$ cat src/rtl/set_bit_scheduler_pkg.sv
// Shared types and width helpers for the set-bit scheduler.
// Included by the interface, the trailing-zero counter and the top.
package set_bit_scheduler_pkg;

  typedef enum logic {
    IDLE = 1'b0,
    SCAN = 1'b1
  } sbs_state_t;

  // Index width for a request word; clamped so a degenerate width still elaborates.
  function automatic int idx_width(input int dw);
    return (dw < 2) ? 1 : $clog2(dw);
  endfunction

  // Trailing-zero result needs one extra bit to represent "no bit set".
  function automatic int tz_width(input int dw);
    return idx_width(dw) + 1;
  endfunction

endpackage

$ cat src/rtl/set_bit_scheduler_if.sv
// Request-word input and index-stream output of the set-bit scheduler.
// master = traffic source/sink around the block, slave = the scheduler itself.
interface set_bit_scheduler_if
  import set_bit_scheduler_pkg::*;
#(
  parameter int DATA_WIDTH = 32
);

  localparam int IDX_W = idx_width(DATA_WIDTH);

  logic                  din_valid;
  logic                  din_ready;
  logic [DATA_WIDTH-1:0] din;
  logic                  dout_valid;
  logic                  dout_ready;
  logic [IDX_W-1:0]      dout_idx;
  logic [IDX_W-1:0]      dout_seq;
  logic                  dout_last;
  logic                  zero_drop;

  modport master (
    output din_valid,
    output din,
    output dout_ready,
    input  din_ready,
    input  dout_valid,
    input  dout_idx,
    input  dout_seq,
    input  dout_last,
    input  zero_drop
  );

  modport slave (
    input  din_valid,
    input  din,
    input  dout_ready,
    output din_ready,
    output dout_valid,
    output dout_idx,
    output dout_seq,
    output dout_last,
    output zero_drop
  );

endinterface

$ cat src/rtl/set_bit_scheduler_tz_count.sv
// Combinational trailing-zero counter; returns DATA_WIDTH for an all-zero vector.
module tz_count
  import set_bit_scheduler_pkg::*;
#(
  parameter int DATA_WIDTH = 32
) (
  input  logic [DATA_WIDTH-1:0]           vec,
  output logic [tz_width(DATA_WIDTH)-1:0] count
);

  localparam int CNT_W = tz_width(DATA_WIDTH);

  // Scan from the top down so the lowest set bit is the last one to win.
  always_comb begin
    count = CNT_W'(DATA_WIDTH);
    for (int i = DATA_WIDTH - 1; i >= 0; i--) begin
      if (vec[i]) begin
        count = CNT_W'(i);
      end
    end
  end

endmodule

$ cat src/rtl/set_bit_scheduler.sv
// Serialises the set bits of a request word into an LSB-first index stream,
// one index per output handshake, with back-to-back word loading on the last beat.
module set_bit_scheduler
  import set_bit_scheduler_pkg::*;
#(
  parameter int DATA_WIDTH = 32
) (
  input  logic                 clk,
  input  logic                 resetn,
  set_bit_scheduler_if.slave   bus
);

  localparam int IDX_W = idx_width(DATA_WIDTH);
  localparam int CNT_W = tz_width(DATA_WIDTH);

  sbs_state_t            state_q, state_d;
  logic [DATA_WIDTH-1:0] mask_q, mask_d;
  logic [IDX_W-1:0]      seq_q, seq_d;
  logic                  zdrop_q, zdrop_d;

  logic [CNT_W-1:0]      tz;
  logic [DATA_WIDTH-1:0] mask_clr;
  logic                  in_scan;
  logic                  last;
  logic                  out_fire;
  logic                  din_ready;
  logic                  load;

  tz_count #(
    .DATA_WIDTH (DATA_WIDTH)
  ) u_tz (
    .vec   (mask_q),
    .count (tz)
  );

  assign mask_clr  = mask_q & (mask_q - DATA_WIDTH'(1));
  assign in_scan   = (state_q == SCAN);
  assign last      = in_scan && (mask_clr == '0);
  assign out_fire  = in_scan && bus.dout_ready;
  // dout_ready feeds din_ready combinationally so a new word can load on the last beat.
  assign din_ready = (state_q == IDLE) || (out_fire && last);
  assign load      = bus.din_valid && din_ready;

  assign bus.din_ready  = din_ready;
  assign bus.dout_valid = in_scan;
  assign bus.dout_idx   = in_scan ? tz[IDX_W-1:0] : '0;
  assign bus.dout_seq   = in_scan ? seq_q : '0;
  assign bus.dout_last  = last;
  assign bus.zero_drop  = zdrop_q;

  always_comb begin
    state_d = state_q;
    mask_d  = mask_q;
    seq_d   = seq_q;
    zdrop_d = 1'b0;

    unique case (state_q)
      IDLE: begin
      end
      SCAN: begin
        if (out_fire) begin
          if (!last) begin
            mask_d = mask_clr;
            seq_d  = seq_q + IDX_W'(1);
          end else begin
            state_d = IDLE;
            mask_d  = '0;
            seq_d   = '0;
          end
        end
      end
      default: begin
        state_d = IDLE;
        mask_d  = '0;
        seq_d   = '0;
      end
    endcase

    // A load only happens from IDLE or on the last beat, so it overrides the above.
    if (load) begin
      seq_d = '0;
      if (bus.din != '0) begin
        state_d = SCAN;
        mask_d  = bus.din;
      end else begin
        state_d = IDLE;
        mask_d  = '0;
        zdrop_d = 1'b1;
      end
    end
  end

  always_ff @(posedge clk or negedge resetn) begin
    if (!resetn) begin
      state_q <= IDLE;
      mask_q  <= '0;
      seq_q   <= '0;
      zdrop_q <= 1'b0;
    end else begin
      state_q <= state_d;
      mask_q  <= mask_d;
      seq_q   <= seq_d;
      zdrop_q <= zdrop_d;
    end
  end

endmodule

$ cat src/flat_wrapper.sv
// flat-port wrapper written by rule: the top's interface ports become plain ports
module set_bit_scheduler_flat import set_bit_scheduler_pkg::*;
#(
  parameter int DATA_WIDTH = 32
)
  (clk, resetn, bus_din_valid, bus_din, bus_dout_ready, bus_din_ready, bus_dout_valid, bus_dout_idx, bus_dout_seq, bus_dout_last, bus_zero_drop);
  set_bit_scheduler_if #(.DATA_WIDTH(DATA_WIDTH)) bus_i ();
  input  logic clk;
  input  logic resetn;
  input wire logic [$bits(bus_i.din_valid)-1:0] bus_din_valid;
  input wire logic [$bits(bus_i.din)-1:0] bus_din;
  input wire logic [$bits(bus_i.dout_ready)-1:0] bus_dout_ready;
  output wire logic [$bits(bus_i.din_ready)-1:0] bus_din_ready;
  output wire logic [$bits(bus_i.dout_valid)-1:0] bus_dout_valid;
  output wire logic [$bits(bus_i.dout_idx)-1:0] bus_dout_idx;
  output wire logic [$bits(bus_i.dout_seq)-1:0] bus_dout_seq;
  output wire logic [$bits(bus_i.dout_last)-1:0] bus_dout_last;
  output wire logic [$bits(bus_i.zero_drop)-1:0] bus_zero_drop;
  assign bus_i.din_valid = bus_din_valid;
  assign bus_i.din = bus_din;
  assign bus_i.dout_ready = bus_dout_ready;
  assign bus_din_ready = bus_i.din_ready;
  assign bus_dout_valid = bus_i.dout_valid;
  assign bus_dout_idx = bus_i.dout_idx;
  assign bus_dout_seq = bus_i.dout_seq;
  assign bus_dout_last = bus_i.dout_last;
  assign bus_zero_drop = bus_i.zero_drop;
  set_bit_scheduler #(.DATA_WIDTH(DATA_WIDTH)) u_core (.clk(clk), .resetn(resetn), .bus(bus_i));
endmodule
$ cat config.mk
export PLATFORM = ihp-sg13g2
export DESIGN_NAME = set_bit_scheduler_flat
export DESIGN_NICKNAME = d
export VERILOG_FILES = /design/src/rtl/set_bit_scheduler_pkg.sv /design/src/rtl/set_bit_scheduler_if.sv /design/src/rtl/set_bit_scheduler_tz_count.sv /design/src/rtl/set_bit_scheduler.sv /design/src/flat_wrapper.sv
export SDC_FILE = /design/constraint.sdc
export NUM_CORES = 1
export LEC_CHECK = 0
export ABC_AREA = 1
export BUFFER_PORTS_ARGS = -buffer_cell sg13g2_buf_2
export CORE_MARGIN = 20
export CORE_UTILIZATION = 40
export DETAILED_ROUTE_END_ITERATION = 8
export GPL_ROUTABILITY_DRIVEN = 0
export PLACE_DENSITY = 0.61
export SLEW_MARGIN = 20
export SYNTH_ARGS = -nofsm -noshare
export SYNTH_HDL_FRONTEND = slang
export SYNTH_SLANG_ARGS = --single-unit
$ cat constraint.sdc
create_clock -name clk -period 2.75 [get_ports clk]
set_input_delay 0.55 -clock clk [delete_from_list [all_inputs] [get_ports clk]]
set_output_delay 0.55 -clock clk [all_outputs]
set_load 0.05 [all_outputs]
### After elaboration in Yosys (flattened, before gate mapping)

Index checks and enable logic that the tools add are counted.
Widths: inputs -> output; s select.

| operators by class | value |
|---|---|
| bitwise gates (word level) | 2 |
| add/sub/neg operators | 2 |
| muxes and demuxes | 50 |
| reduce and logical (&&, ||, !) cells | 10 |

Operator list:

| operator | number |
|---|---|
| $mux 5 | 38 |
| $mux 32 | 5 |
| $and 32x32->32 | 1 |
| $logic_not 32->1 | 1 |
| $reduce_bool 32->1 | 1 |
| $sub 32x1->32 const B | 1 |
| $mux 1 | 7 |
| $add 5x1->5 const B | 1 |
| $logic_and 1x1->1 | 4 |
| $reduce_bool 2->1 | 2 |
| $reduce_and 2->1 | 1 |
| $logic_or 1x1->1 | 1 |
| $not 1->1 | 1 |

| word-level totals | value |
|---|---|
| input port bits | 36 |
| register bits after elaboration | 39 |
| output and inout bits | 14 |

### Depth between registers and ports, before layout

Gate-level depths: netlist (run 1).

| depth | value |
|---|---|
| word-level depth | 33 |
| mapped depth | 31 |
| depth with buffers taken out | 31 |

### Modules after synthesis

Synthesis (run 1) repeated with hierarchy kept, for this count alone.

| second synthesis, totals | value |
|---|---|
| cell total of the unflattened synthesis | 512 |
| area, all modules | 5811.5 um2 |

Modules (own cells, without submodules):

| module | cells each | sequential area each (um2) | area each (um2) | times used |
|---|---|---|---|---|
| set_bit_scheduler | 410 | 1910.6 | 4908.0 | 1 |
| tz_count | 102 | 0.0 | 903.6 | 1 |

### Worst setup path after synthesis (run 1)

Ideal clock, no wire load.

| timing path | value |
|---|---|
| path kind | reg-to-output |
| start point | reg u_core.state_q, in the netlist u_core.bus.dout_valid |
| end point | out bus_dout_last |
| data required time | 2200 ps |
| arrival time | 1881 ps |
| stages on the path, launching flop included | 12 |
| path slack | 319 ps |
| buffers on the path | 1 |
| cells stage by stage | dfrbpq_1 buf_1 inv_1 nor3_1 nand4_1 nor2b_1 nand3_1 nor4_1 nand4_1 nor3_1 nand4_1 nor3_1 |

| on the way | value |
|---|---|
| longest elaborated chain between the ends | 1 |

Ends and longest elaborated chain:

| what | RTL line | RTL |
|---|---|---|
| start, declared | set_bit_scheduler.sv:16 | `sbs_state_t state_q, state_d;` |
| start signal, assigned | set_bit_scheduler.sv:100 | `state_q <= state_d;` |
| $logic_and 1x1->1 | set_bit_scheduler.sv:38 | `assign last = in_scan && (mask_clr == '0);` |
| end, declared | flat_wrapper.sv:17 | `output wire logic [$bits(bus_i.dout_last)-1:0] bus_dout_last;` |

No other way between the ends.

### Worst setup path after layout (run 1)

| timing path | value |
|---|---|
| start point | reg u_core.mask_q[5] |
| end point | out bus_din_ready |

| on the way | value |
|---|---|
| longest elaborated chain between the ends | 6 |

Ends and longest elaborated chain:

| what | RTL line | RTL |
|---|---|---|
| start, declared | set_bit_scheduler.sv:17 | `logic [DATA_WIDTH-1:0] mask_q, mask_d;` |
| start signal, assigned | set_bit_scheduler.sv:101 | `mask_q <= mask_d;` |
| $sub 32x1->32 | set_bit_scheduler.sv:36 | `assign mask_clr = mask_q & (mask_q - DATA_WIDTH'(1));` |
| $and 32x32->32 * | set_bit_scheduler.sv:36 |  |
| $logic_not 32->1 * | set_bit_scheduler.sv:38 |  |
| $logic_and 1x1->1 * | set_bit_scheduler.sv:38 |  |
| $logic_and 1x1->1 * | set_bit_scheduler.sv:41 | `assign din_ready = (state_q == IDLE) \|\| (out_fire && last);` |
| $logic_or 1x1->1 * | set_bit_scheduler.sv:41 |  |
| end, declared | flat_wrapper.sv:13 | `output wire logic [$bits(bus_i.din_ready)-1:0] bus_din_ready;` |

Mark *: on every way between the ends. The rest lies on a longest branch, timed or not.

==> results.py, run 1 <==
metrics = {
    "status": {
        "outcome": "completed",
    },
    "setup_path": {
        "regToRegStartpoint": "u_core.mask_q[5]",
        "critPathArrivalTime_ns": 2.10,
        "worstRegToRegCells": 21,
        "end_kind": "primary output",
        "crit_path_max_incr_delay_ns": 0.20,
        "critPathSlowestCell": "dfrbpq_2",
        "reg2reg_slack_ns": 0.23,
        "critical_path_class": "reg -> out",
        "cpMostUsedCell": "nor2_2",
        "cp_max_fo": 5,
        "required_ns": 2.20,
        "crit_path_cell_trace": "inv_4 -> nand4_1 -> nor2_2 -> inv_4 -> nor2_2 -> inv_2 -> nor2_2 -> inv_2 -> nor2_2 -> inv_2 -> o21ai_1 -> nand4_1 -> or2_1 -> o21ai_1 -> buf_4",
        "worst_r2r_endpoint": "u_core.mask_q[15]",
        "crit_path_start_kind": "register",
    },
    "cells_and_area": {
        "nNetsFinal": 529,
        "drive_above_1_share_pct": 26.6,
        "antenna_cells": 0,
        "n_fill_cell": 808,
        "post-route-cell-area_um2": 5940,
        "utilization_pct": 47.6,
        "area_growth_pct": 14.3,
        "finish.cell_count_without_fillers": 492,
    },
    "route": {
        "routed.top_layer": "Metal5",
        "detailroute.wirelength.metal3_um": 5160,
        "wl_per_cell_um": 24.2,
        "number_of_iterations_in_the_first_detailed_routing_pass": 4,
        "wl_metal4_um": 423,
        "drt_first_iter_violations": 164,
        "avgViaCountPerCell": 6.13,
        "detail_route.wirelength.metal2_um": 6310,
        "routed_wl_um": 11900,
        "detailed_route_via_count": 3016,
        "remaining_drc_errors": 0,
        "route.antenna.remaining_nets": 0,
    },
    "clocking": {
        "clockRootBuffer": "buf_4",
        "clk-insertion-delay-late_ns": 0.23,
        "clkSlewWorstSetupHoldPaths_ns": 0.05,
        "tritoncts": "done",
        "sinks_on_clock_net": 39,
        "clock_path_buffers": 2,
        "cts_h_tree_depth": 3,
        "cts-hold-fix-buffers": 0,
        "number_of_buffers_added_by_the_clock_tree_synthesis_step": 9,
    },
    "flow_run": {
        "cap_violations": 0,
    },
    "synth": {
        "syn_area_um2": 5200,
        "synth_area_leaders": "dfrbpq_1, o21ai_1, nand2_1",
        "ys_ff_latch": 39,
        "postSynthNetCount": 445,
        "number_of_warnings_printed_during_yosys_synthesis": 1,
        "yosys.area.top_type": "dfrbpq_1",
        "netlist-cell-type-count": 31,
        "synth_top_cell_area_share_pct": 36.8,
        "netlist_instances": 409,
        "synth_sequential_area_ratio_pct": 36.8,
        "synth.avg_cell_area_um2": 12.7,
    },
    "hold_path": {
        "hold_path.class": "reg -> reg",
        "hold_start": "u_core.mask_q[19]",
        "timing.hold.worst_endpoint": "u_core.mask_q[19]",
        "worst_hold_path.num_cells": 2,
    },
    "timing": {
        "fanout_violations": 0,
        "max-slew-margin-rel_pct": 89.4,
        "finalHoldViolCount": 0,
        "clock_skew_ns": 0.00704,
        "whs_ns": 0.303,
        "tightestPinTransition_ns": 0.265,
        "period_needed_ns": 2.65,
        "fmax_mhz": 377,
        "final-max-slew-violation-count": 0,
        "tcrit_tclk_final_pct": 96.4,
        "setup_viol": 0,
    },
    "die": {
        "ioPinCount": 50,
        "rows": 29,
        "die_height_um": 154,
        "die_area_um2": 23700,
        "fp.coreArea_um2": 12500,
        "taps": 0,
        "initial_core_util_pct": 41.7,
        "die-width_um": 154,
    },
    "grt": {
        "globalRoute.totalOverflow": 0,
        "grt_start_max_net_pins": 9,
        "antenna_found_initial": 0,
        "first_global_vias": 2987,
        "grt_util_all_layers_pct": 6.77,
        "grt_pass1_wl_um": 18200,
    },
    "placed_design": {
        "dpl-instance-area_um2": 5610,
        "dp_hpwl_um": 9560,
        "place.port_buffers": 49,
        "placed_cells_incl_taps": 466,
    },
}
layer usage:
layer | vias up | track usage, %
Metal5 | - | 0
Metal4 | 2 | 0.0774
Metal3 | 54 | 10.5
Metal2 | 1412 | 17.3
Metal1 | 1548 | -
cell usage in the layout (no fill, tap or decap):
cell type and count:
a21o_1 3, a21oi_1 24, a21oi_2 21, and2_1 1
and3_1 3, buf_1 34, buf_2 51, buf_4 11
buf_8 2, dfrbpq_1 35, dfrbpq_2 4, inv_1 54
inv_2 14, inv_4 3, nand2_1 55, nand2_2 10
nand2b_1 3, nand3_1 14, nand3b_1 2, nand4_1 9
nor2_1 25, nor2_2 12, nor2b_1 2, nor2b_2 1
nor3_1 10, nor3_2 2, nor4_1 10, o21ai_1 74
or2_1 1, xnor2_1 1, xor2_1 1
stage by stage:
stage	worst slack, ns	TNS [ns]
after floorplan	0.319	0
after global placement	0.383	0
after detailed placement	0.376	0
after CTS	0.114	0
after global routing	-0.0582	-0.130
final	0.100	0
worst max-delay path, delay by kind of cell, from the launching register on:
| family | cells | cell delay (ns) |
|---|---|---|
| AOI/OAI and AO/OA | 2 | 0.34 |
| buffers and inverters | 6 | 0.45 |
| DFF | 1 | 0.20 |
| and+or+nand+nor | 7 | 0.88 |
flip-flops by register name, summed over array words and instances, names as in the netlist:
name and cells:
u_core.seq_q 5, u_core.mask_q 32, u_core.bus.zero_drop 1, u_core.bus.dout_valid 1
worst max path at each step:
stage | start | end | slack [ns]
CTS | u_core.mask_q[0] | bus_din_ready | 0.11
global route | u_core.mask_q[5] | bus_din_ready | -0.06
detailed placement | u_core.mask_q[0] | u_core.mask_q[15] | 0.38
global placement | u_core.mask_q[12] | u_core.mask_q[15] | 0.38
finish | u_core.mask_q[5] | bus_din_ready | 0.10
floorplan | u_core.bus.dout_valid | bus_dout_last | 0.32
cell type report:
class / count / area, um2 / share of cell area, %
Multi-Input combinational cell: 284 / 2680 / 45.1
Sequential cell: 39 / 1920 / 32.3
Timing Repair Buffer: 89 / 786 / 13.2
Inverter: 70 / 423 / 7.12
Clock buffer: 9 / 131 / 2.20
Clock inverter: 1 / 5.44 / 0.0916
kinds of logic (layout without fill, tap and decap cells):
kind of cell	after synthesis	count (layout)	synth area share (%)
flip-flops	39	39	36.8
AND/OR/NAND/NOR	160	160	26.7
buffers and inverters	86	169	12.4
AO/OA/AOI/OAI	122	122	23.6
XOR/XNOR	2	2	0.559
synthesized netlist by cell type:
master,instances
o21ai_1,74
inv_1,60
nand2_1,60
dfrbpq_1,39
nor2_1,26
a21oi_1,25
a21oi_2,20
nand3_1,14
nor2_2,11
nor3_1,11
nor4_1,10
nand4_1,9
buf_1,8
inv_2,8
nand2_2,5
buf_8,4
a21o_1,3
and3_1,3
nand2b_1,3
buf_4,2
inv_4,2
nand3b_1,2
nor2b_1,2
and2_1,1
buf_16,1
buf_2,1
nor2b_2,1
nor3_2,1
or2_1,1
xnor2_1,1
xor2_1,1
repair_timing:
| action | 4_1_cts | 5_1_grt |
|---|---|---|
| setup buffers | 0 | 16 |
| resized for setup | 0 | 23 |
| endpoints found under the setup margin | 0 | 3 |
Power of run 1 is left out: the tool's default activity adds up to more than one toggle a clock period on the data nets, which glitch-free logic cannot reach.
==> run 2: changes to the inputs <==
Settings changed: REMOVE_ABC_BUFFERS from default to 1.
==> results.py, run 2 (synthesis gave the netlist of run 1 again) <==
metrics = {
    "cells_and_area": {
        "largestRegisters": "u_core.mask_q x32, u_core.seq_q x5",
        "largest_register_ff_count": 32,
        "antenna_cells": 0,
        "most-common-layout-cells": "o21ai_1, nand2_1, inv_1",
        "area_growth_pct": 15.2,
        "drive_above_1_share_pct": 26.2,
        "nNetsFinal": 533,
        "largest_register": "u_core.mask_q",
        "mostFrequentLayoutCell": "o21ai_1",
        "n_fill_cell": 813,
    },
    "grt": {
        "globalRoute.totalOverflow": 0,
        "grt_start_max_net_pins": 9,
        "grt_util_all_layers_pct": 6.93,
        "global_route.usage.metal3_pct": 10.9,
        "grt_use_metal2_pct": 17.7,
        "antenna_found_initial": 0,
        "global_route.peak_usage_layer": "Metal2",
        "metal4_usage_pct": 0,
        "grt_pass1_wl_um": 18600,
        "first_global_vias": 2989,
    },
    "route": {
        "detailed_route_via_count": 3033,
        "wl_metal4_um": 367,
        "routed_wl_um": 12000,
        "drt_first_iter_violations": 134,
        "avgViaCountPerCell": 6.11,
        "remaining_drc_errors": 0,
        "wl_per_cell_um": 24.2,
        "route.antenna.remaining_nets": 0,
        "detail_route.wirelength.metal2_um": 6230,
        "detailroute.wirelength.metal3_um": 5280,
        "number_of_iterations_in_the_first_detailed_routing_pass": 4,
    },
    "clocking": {
        "number_of_buffers_added_by_the_clock_tree_synthesis_step": 9,
        "cts_h_tree_depth": 3,
        "clock_path_buffers": 2,
        "clockRootBuffer": "buf_4",
        "clkSlewWorstSetupHoldPaths_ns": 0.05,
        "clk-insertion-delay-late_ns": 0.23,
        "cts-hold-fix-buffers": 0,
        "tritoncts": "done",
        "sinks_on_clock_net": 39,
    },
    "setup_path": {
        "required_ns": 2.20,
        "critPathArrivalTime_ns": 2.05,
        "end_kind": "primary output",
        "worstRegToRegCells": 22,
        "critical_path_class": "reg -> out",
        "cp_max_fo": 5,
        "crit_path_start_kind": "register",
    },
    "timing": {
        "period_needed_ns": 2.60,
        "finalHoldViolCount": 0,
        "rsz0062_at_grt": "true",
        "fmax_mhz": 385,
        "whs_ns": 0.316,
        "setup_viol": 0,
        "final-max-slew-violation-count": 0,
        "max-slew-margin-rel_pct": 89.1,
        "tightestPinTransition_ns": 0.274,
        "fanout_violations": 0,
        "clock_skew_ns": 0.0101,
        "tcrit_tclk_final_pct": 94.5,
    },
    "die": {
        "initial_core_util_pct": 41.7,
        "rows": 29,
        "ioPinCount": 50,
        "die-width_um": 154,
        "fp.coreArea_um2": 12500,
        "die_height_um": 154,
        "die_area_um2": 23700,
        "taps": 0,
    },
    "status": {
        "outcome": "completed",
    },
    "flow_run": {
        "cap_violations": 0,
    },
    "hold_path": {
        "hold_path.class": "reg -> reg",
        "worst_hold_path.num_cells": 2,
    },
    "placed_design": {
        "dp_hpwl_um": 9700,
        "place.port_buffers": 49,
    },
}
==> run 2: changes by cell type in the layout (fill, tap and decap cells not counted), sizes merged <==
cell,before,now
buf,98,102
==> run 2: stage by stage <==
stage | std cells | cell area (um2) | setup TNS, ns | util, % | setup WS, ns
6_report | 496 | 5990 | 0 | 48.0 | 0.152
5_1_grt | 496 | 5990 | -0.0508 | 48.0 | -0.0267
4_1_cts | 481 | 5770 | 0 | 46.3 | 0.0627
3_5_place_dp | 470 | 5620 | 0 | 45.1 | 0.229
3_3_place_gp | 470 | 5620 | 0 | 45.1 | 0.315
2_1_floorplan | 393 | 4960 | -14.50 | - | -0.415
==> run 2: timing repair <==
item	CTS	global route
pin swaps	1	19
endpoints found under the setup margin	1	21
setup buffers	1	15
resized for setup	1	27
==> run 2: area by class of cell <==
type                            instances  area [um2]  area share (%)
Multi-Input combinational cell        284        2700            45.1
Sequential cell                        39        1920            32.0
Timing Repair Buffer                   93         802            13.4
Inverter                               70         432            7.21
Clock buffer                            9         131            2.18
Clock inverter                          1        5.44          0.0909
==> run 2: worst max-delay path, cell delays in order (launching register included) <==
cell      delay [ns]
dfrbpq_2        0.20
inv_4           0.04
nand4_1         0.16
nor2_2          0.14
inv_4           0.06
nor2_2          0.09
inv_4           0.05
nor2_2          0.09
nand2_2         0.07
nor2_2          0.08
a21oi_2         0.08
inv_2           0.04
and3_1          0.11
nand4_1         0.11
or2_1           0.15
o21ai_1         0.16
buf_4           0.19
==> run 2: worst paths after layout <==
| check | startpoint | to | slack (ns) |
|---|---|---|---|
| worst max-delay path | u_core.mask_q[4] | bus_din_ready | 0.15 |
| min in group asynchronous | resetn | u_core.seq_q[4] | 0.54 |
| worst min register to register | u_core.mask_q[19] | u_core.mask_q[19] | 0.32 |
| max in group asynchronous | resetn | u_core.mask_q[16] | 1.51 |
| worst min-delay path | u_core.mask_q[19] | u_core.mask_q[19] | 0.32 |
| worst max register to register | u_core.mask_q[4] | u_core.mask_q[15] | 0.22 |
==> run 2: layer usage <==
metal   vias to the layer above  part of all wire, %
Metal3                       72                   44
Metal1                     1557                    -
Metal5                        -                 0.81
Metal2                     1394                   52
Metal4                       10                  3.1
Power of run 2 is left out for the same reason.
==> run 3: changes to the inputs <==
--- a/config.mk
+++ b/config.mk
@@ -12,8 +12,9 @@
 export DETAILED_ROUTE_END_ITERATION = 8
 export GPL_ROUTABILITY_DRIVEN = 0
-export PLACE_DENSITY = 0.61
+export PLACE_DENSITY = 0.6
 export REMOVE_ABC_BUFFERS = 1
 export SLEW_MARGIN = 20
 export SYNTH_ARGS = -nofsm -noshare
 export SYNTH_HDL_FRONTEND = slang
+export SYNTH_HIERARCHICAL = 1
 export SYNTH_SLANG_ARGS = --single-unit
==> constraint.sdc (replaced) <==
create_clock -name clk -period 2.75 [get_ports clk]
set_input_delay 0.55 -clock clk [delete_from_list [all_inputs] [get_ports clk]]
set_output_delay 0.55 -clock clk [all_outputs]
set_load 0.1 [all_outputs]
==> results.py, run 3 <==
metrics = {
    "status": {
        "outcome": "complete, but fails checks",
        "violated_checks": "negative setup slack",
    },
    "route": {
        "remaining_drc_errors": 0,
        "number_of_iterations_in_the_first_detailed_routing_pass": 4,
        "wl_metal4_um": 238,
        "routed_wl_um": 12600,
        "avgViaCountPerCell": 5.42,
        "detailroute.wirelength.metal3_um": 5750,
        "detail_route.wirelength.metal2_um": 6570,
        "drt_first_iter_violations": 176,
        "routed.top_layer": "Metal4",
        "route.antenna.remaining_nets": 0,
        "wl_per_cell_um": 19.3,
        "detailed_route_via_count": 3525,
    },
    "timing": {
        "max-slew-margin-rel_pct": 89.5,
        "finalHoldViolCount": 0,
        "worst_slack_ns": -0.447,
        "clock_skew_ns": 0.00495,
        "fanout_violations": 0,
        "final-max-slew-violation-count": 0,
        "fmax_mhz": 313,
        "rsz0062_at_grt": "true",
        "tightestPinTransition_ns": 0.264,
        "whs_ns": 0.309,
        "tns_ns": -8.23,
        "setup_viol": 35,
        "tcrit_tclk_final_pct": 116,
        "period_needed_ns": 3.20,
    },
    "cells_and_area": {
        "multi_input_area_um2": 3140,
        "nNetsFinal": 687,
        "most-common-layout-cells": "nand2_1, buf_1, inv_1",
        "mostFrequentLayoutCell": "nand2_1",
        "drive_above_1_share_pct": 19.4,
        "largestRegisters": "u_core/mask_q x32, u_core/seq_q x5",
        "utilization_pct": 50.6,
        "seqCellArea_um2": 1910,
        "area_growth_pct": 22.7,
        "antenna_cells": 0,
        "n_fill_cell": 888,
        "largest_register_ff_count": 32,
        "largest_register": "u_core/mask_q",
    },
    "hold_path": {
        "hold_path.class": "reg -> reg",
        "worst_hold_path.num_cells": 2,
        "timing.hold.worst_endpoint": "u_core/seq_q[3]",
        "hold_start": "u_core/seq_q[3]",
    },
    "clocking": {
        "cts_h_tree_depth": 3,
        "clk-insertion-delay-late_ns": 0.23,
        "clkSlewWorstSetupHoldPaths_ns": 0.04,
        "number_of_buffers_added_by_the_clock_tree_synthesis_step": 9,
        "tritoncts": "done",
        "sinks_on_clock_net": 39,
        "cts-hold-fix-buffers": 0,
        "clockRootBuffer": "buf_4",
        "clock_path_buffers": 2,
    },
    "flow_run": {
        "cap_violations": 0,
    },
    "grt": {
        "grt_start_max_net_pins": 9,
        "grt_util_all_layers_pct": 6.81,
        "globalRoute.totalOverflow": 0,
        "antenna_found_initial": 0,
        "first_global_vias": 3518,
        "grt_pass1_wl_um": 20500,
    },
    "synth": {
        "number_of_warnings_printed_during_yosys_synthesis": 5,
        "syn_area_um2": 5800,
        "netlist_instances": 511,
        "synth.avg_cell_area_um2": 11.4,
    },
    "setup_path": {
        "critical_path_class": "reg -> out",
        "worstRegToRegCells": 25,
        "required_ns": 2.20,
        "cp_max_fo": 3,
        "end_kind": "primary output",
        "regToRegStartpoint": "u_core/mask_q[1]",
        "critical_path.startpoint": "u_core/mask_q[1]",
        "critPathArrivalTime_ns": 2.65,
        "worst_r2r_endpoint": "u_core/mask_q[4]",
        "crit_path_start_kind": "register",
        "reg2reg_slack_ns": -0.25,
    },
    "placed_design": {
        "dp_hpwl_um": 10300,
        "place.port_buffers": 49,
    },
    "die": {
        "die_height_um": 160,
        "fp.coreArea_um2": 14100,
        "ioPinCount": 50,
        "taps": 0,
        "initial_core_util_pct": 41.3,
        "die-width_um": 160,
        "die_area_um2": 25700,
        "rows": 31,
    },
}
-- run 3: cell types whose count changed in the layout (fill, tap and decap cells not counted), moves of 23 or more --
cell,change
nand4_1,+27
buf_1,+54
inv_1,+31
nand2_1,+65
nand3_1,+42
o21ai_1,-65
nand2_2,+23
-- run 3: cell type report --
cell class	instances	share of cell area, %
inverters	101	8.48
repair buffers	152	18.8
flip-flops and latches	39	26.8
clock buffers	9	1.83
clock inverters	1	0.0764
multi-input cells	348	44.0
-- run 3: layer usage --
metal | global-route usage [%] | up-vias
Metal3 | 11.1 | 41
Metal2 | 16.8 | 1559
Metal4 | 0 | 0
Metal5 | 0 | -
Metal1 | - | 1925
-- run 3: repair_timing --
item,4_1_cts,5_1_grt
resized for setup,5,12
endpoints found under the setup margin,39,41
setup buffers,4,5
pin swaps,0,2
-- run 3: how the worst max path moves through the flow --
| stage | endpoint | slack (ns) | cells after the start |
|---|---|---|---|
| after global routing | bus_din_ready | -0.76 | 20 |
| after CTS | bus_din_ready | -0.47 | 21 |
| after global placement | u_core/mask_q[4] | -0.27 | 24 |
| final | bus_dout_last | -0.45 | 19 |
| after detailed placement | u_core/mask_q[4] | -0.31 | 24 |
| after floorplan | u_core/mask_q[11] | -0.70 | 21 |
-- run 3: critical path, cell delays in order (launching register included) --
cell and delay (ns):
dfrbpq_1 0.19, nor2_2 0.07, nand4_1 0.15, nor3_2 0.12, nand4_1 0.16, nor3_2 0.12, nand4_1 0.16, nor3_2 0.11
nand3_1 0.13, nor3_2 0.10, nand3_1 0.13, nor3_2 0.10, nand3_1 0.15, nor3_2 0.14, inv_1 0.06, o21ai_1 0.10
nand3_1 0.17, buf_1 0.14, inv_4 0.04, buf_16 0.08
-- run 3: through the flow --
stage	setup WS [ns]	cell area, um2	std cells
2_1_floorplan	-0.700	5610	488
3_3_place_gp	-0.267	6860	632
3_5_place_dp	-0.311	6860	632
4_1_cts	-0.466	7040	646
5_1_grt	-0.760	7120	650
6_report	-0.447	7120	650
Power of run 3 is left out for the same reason.
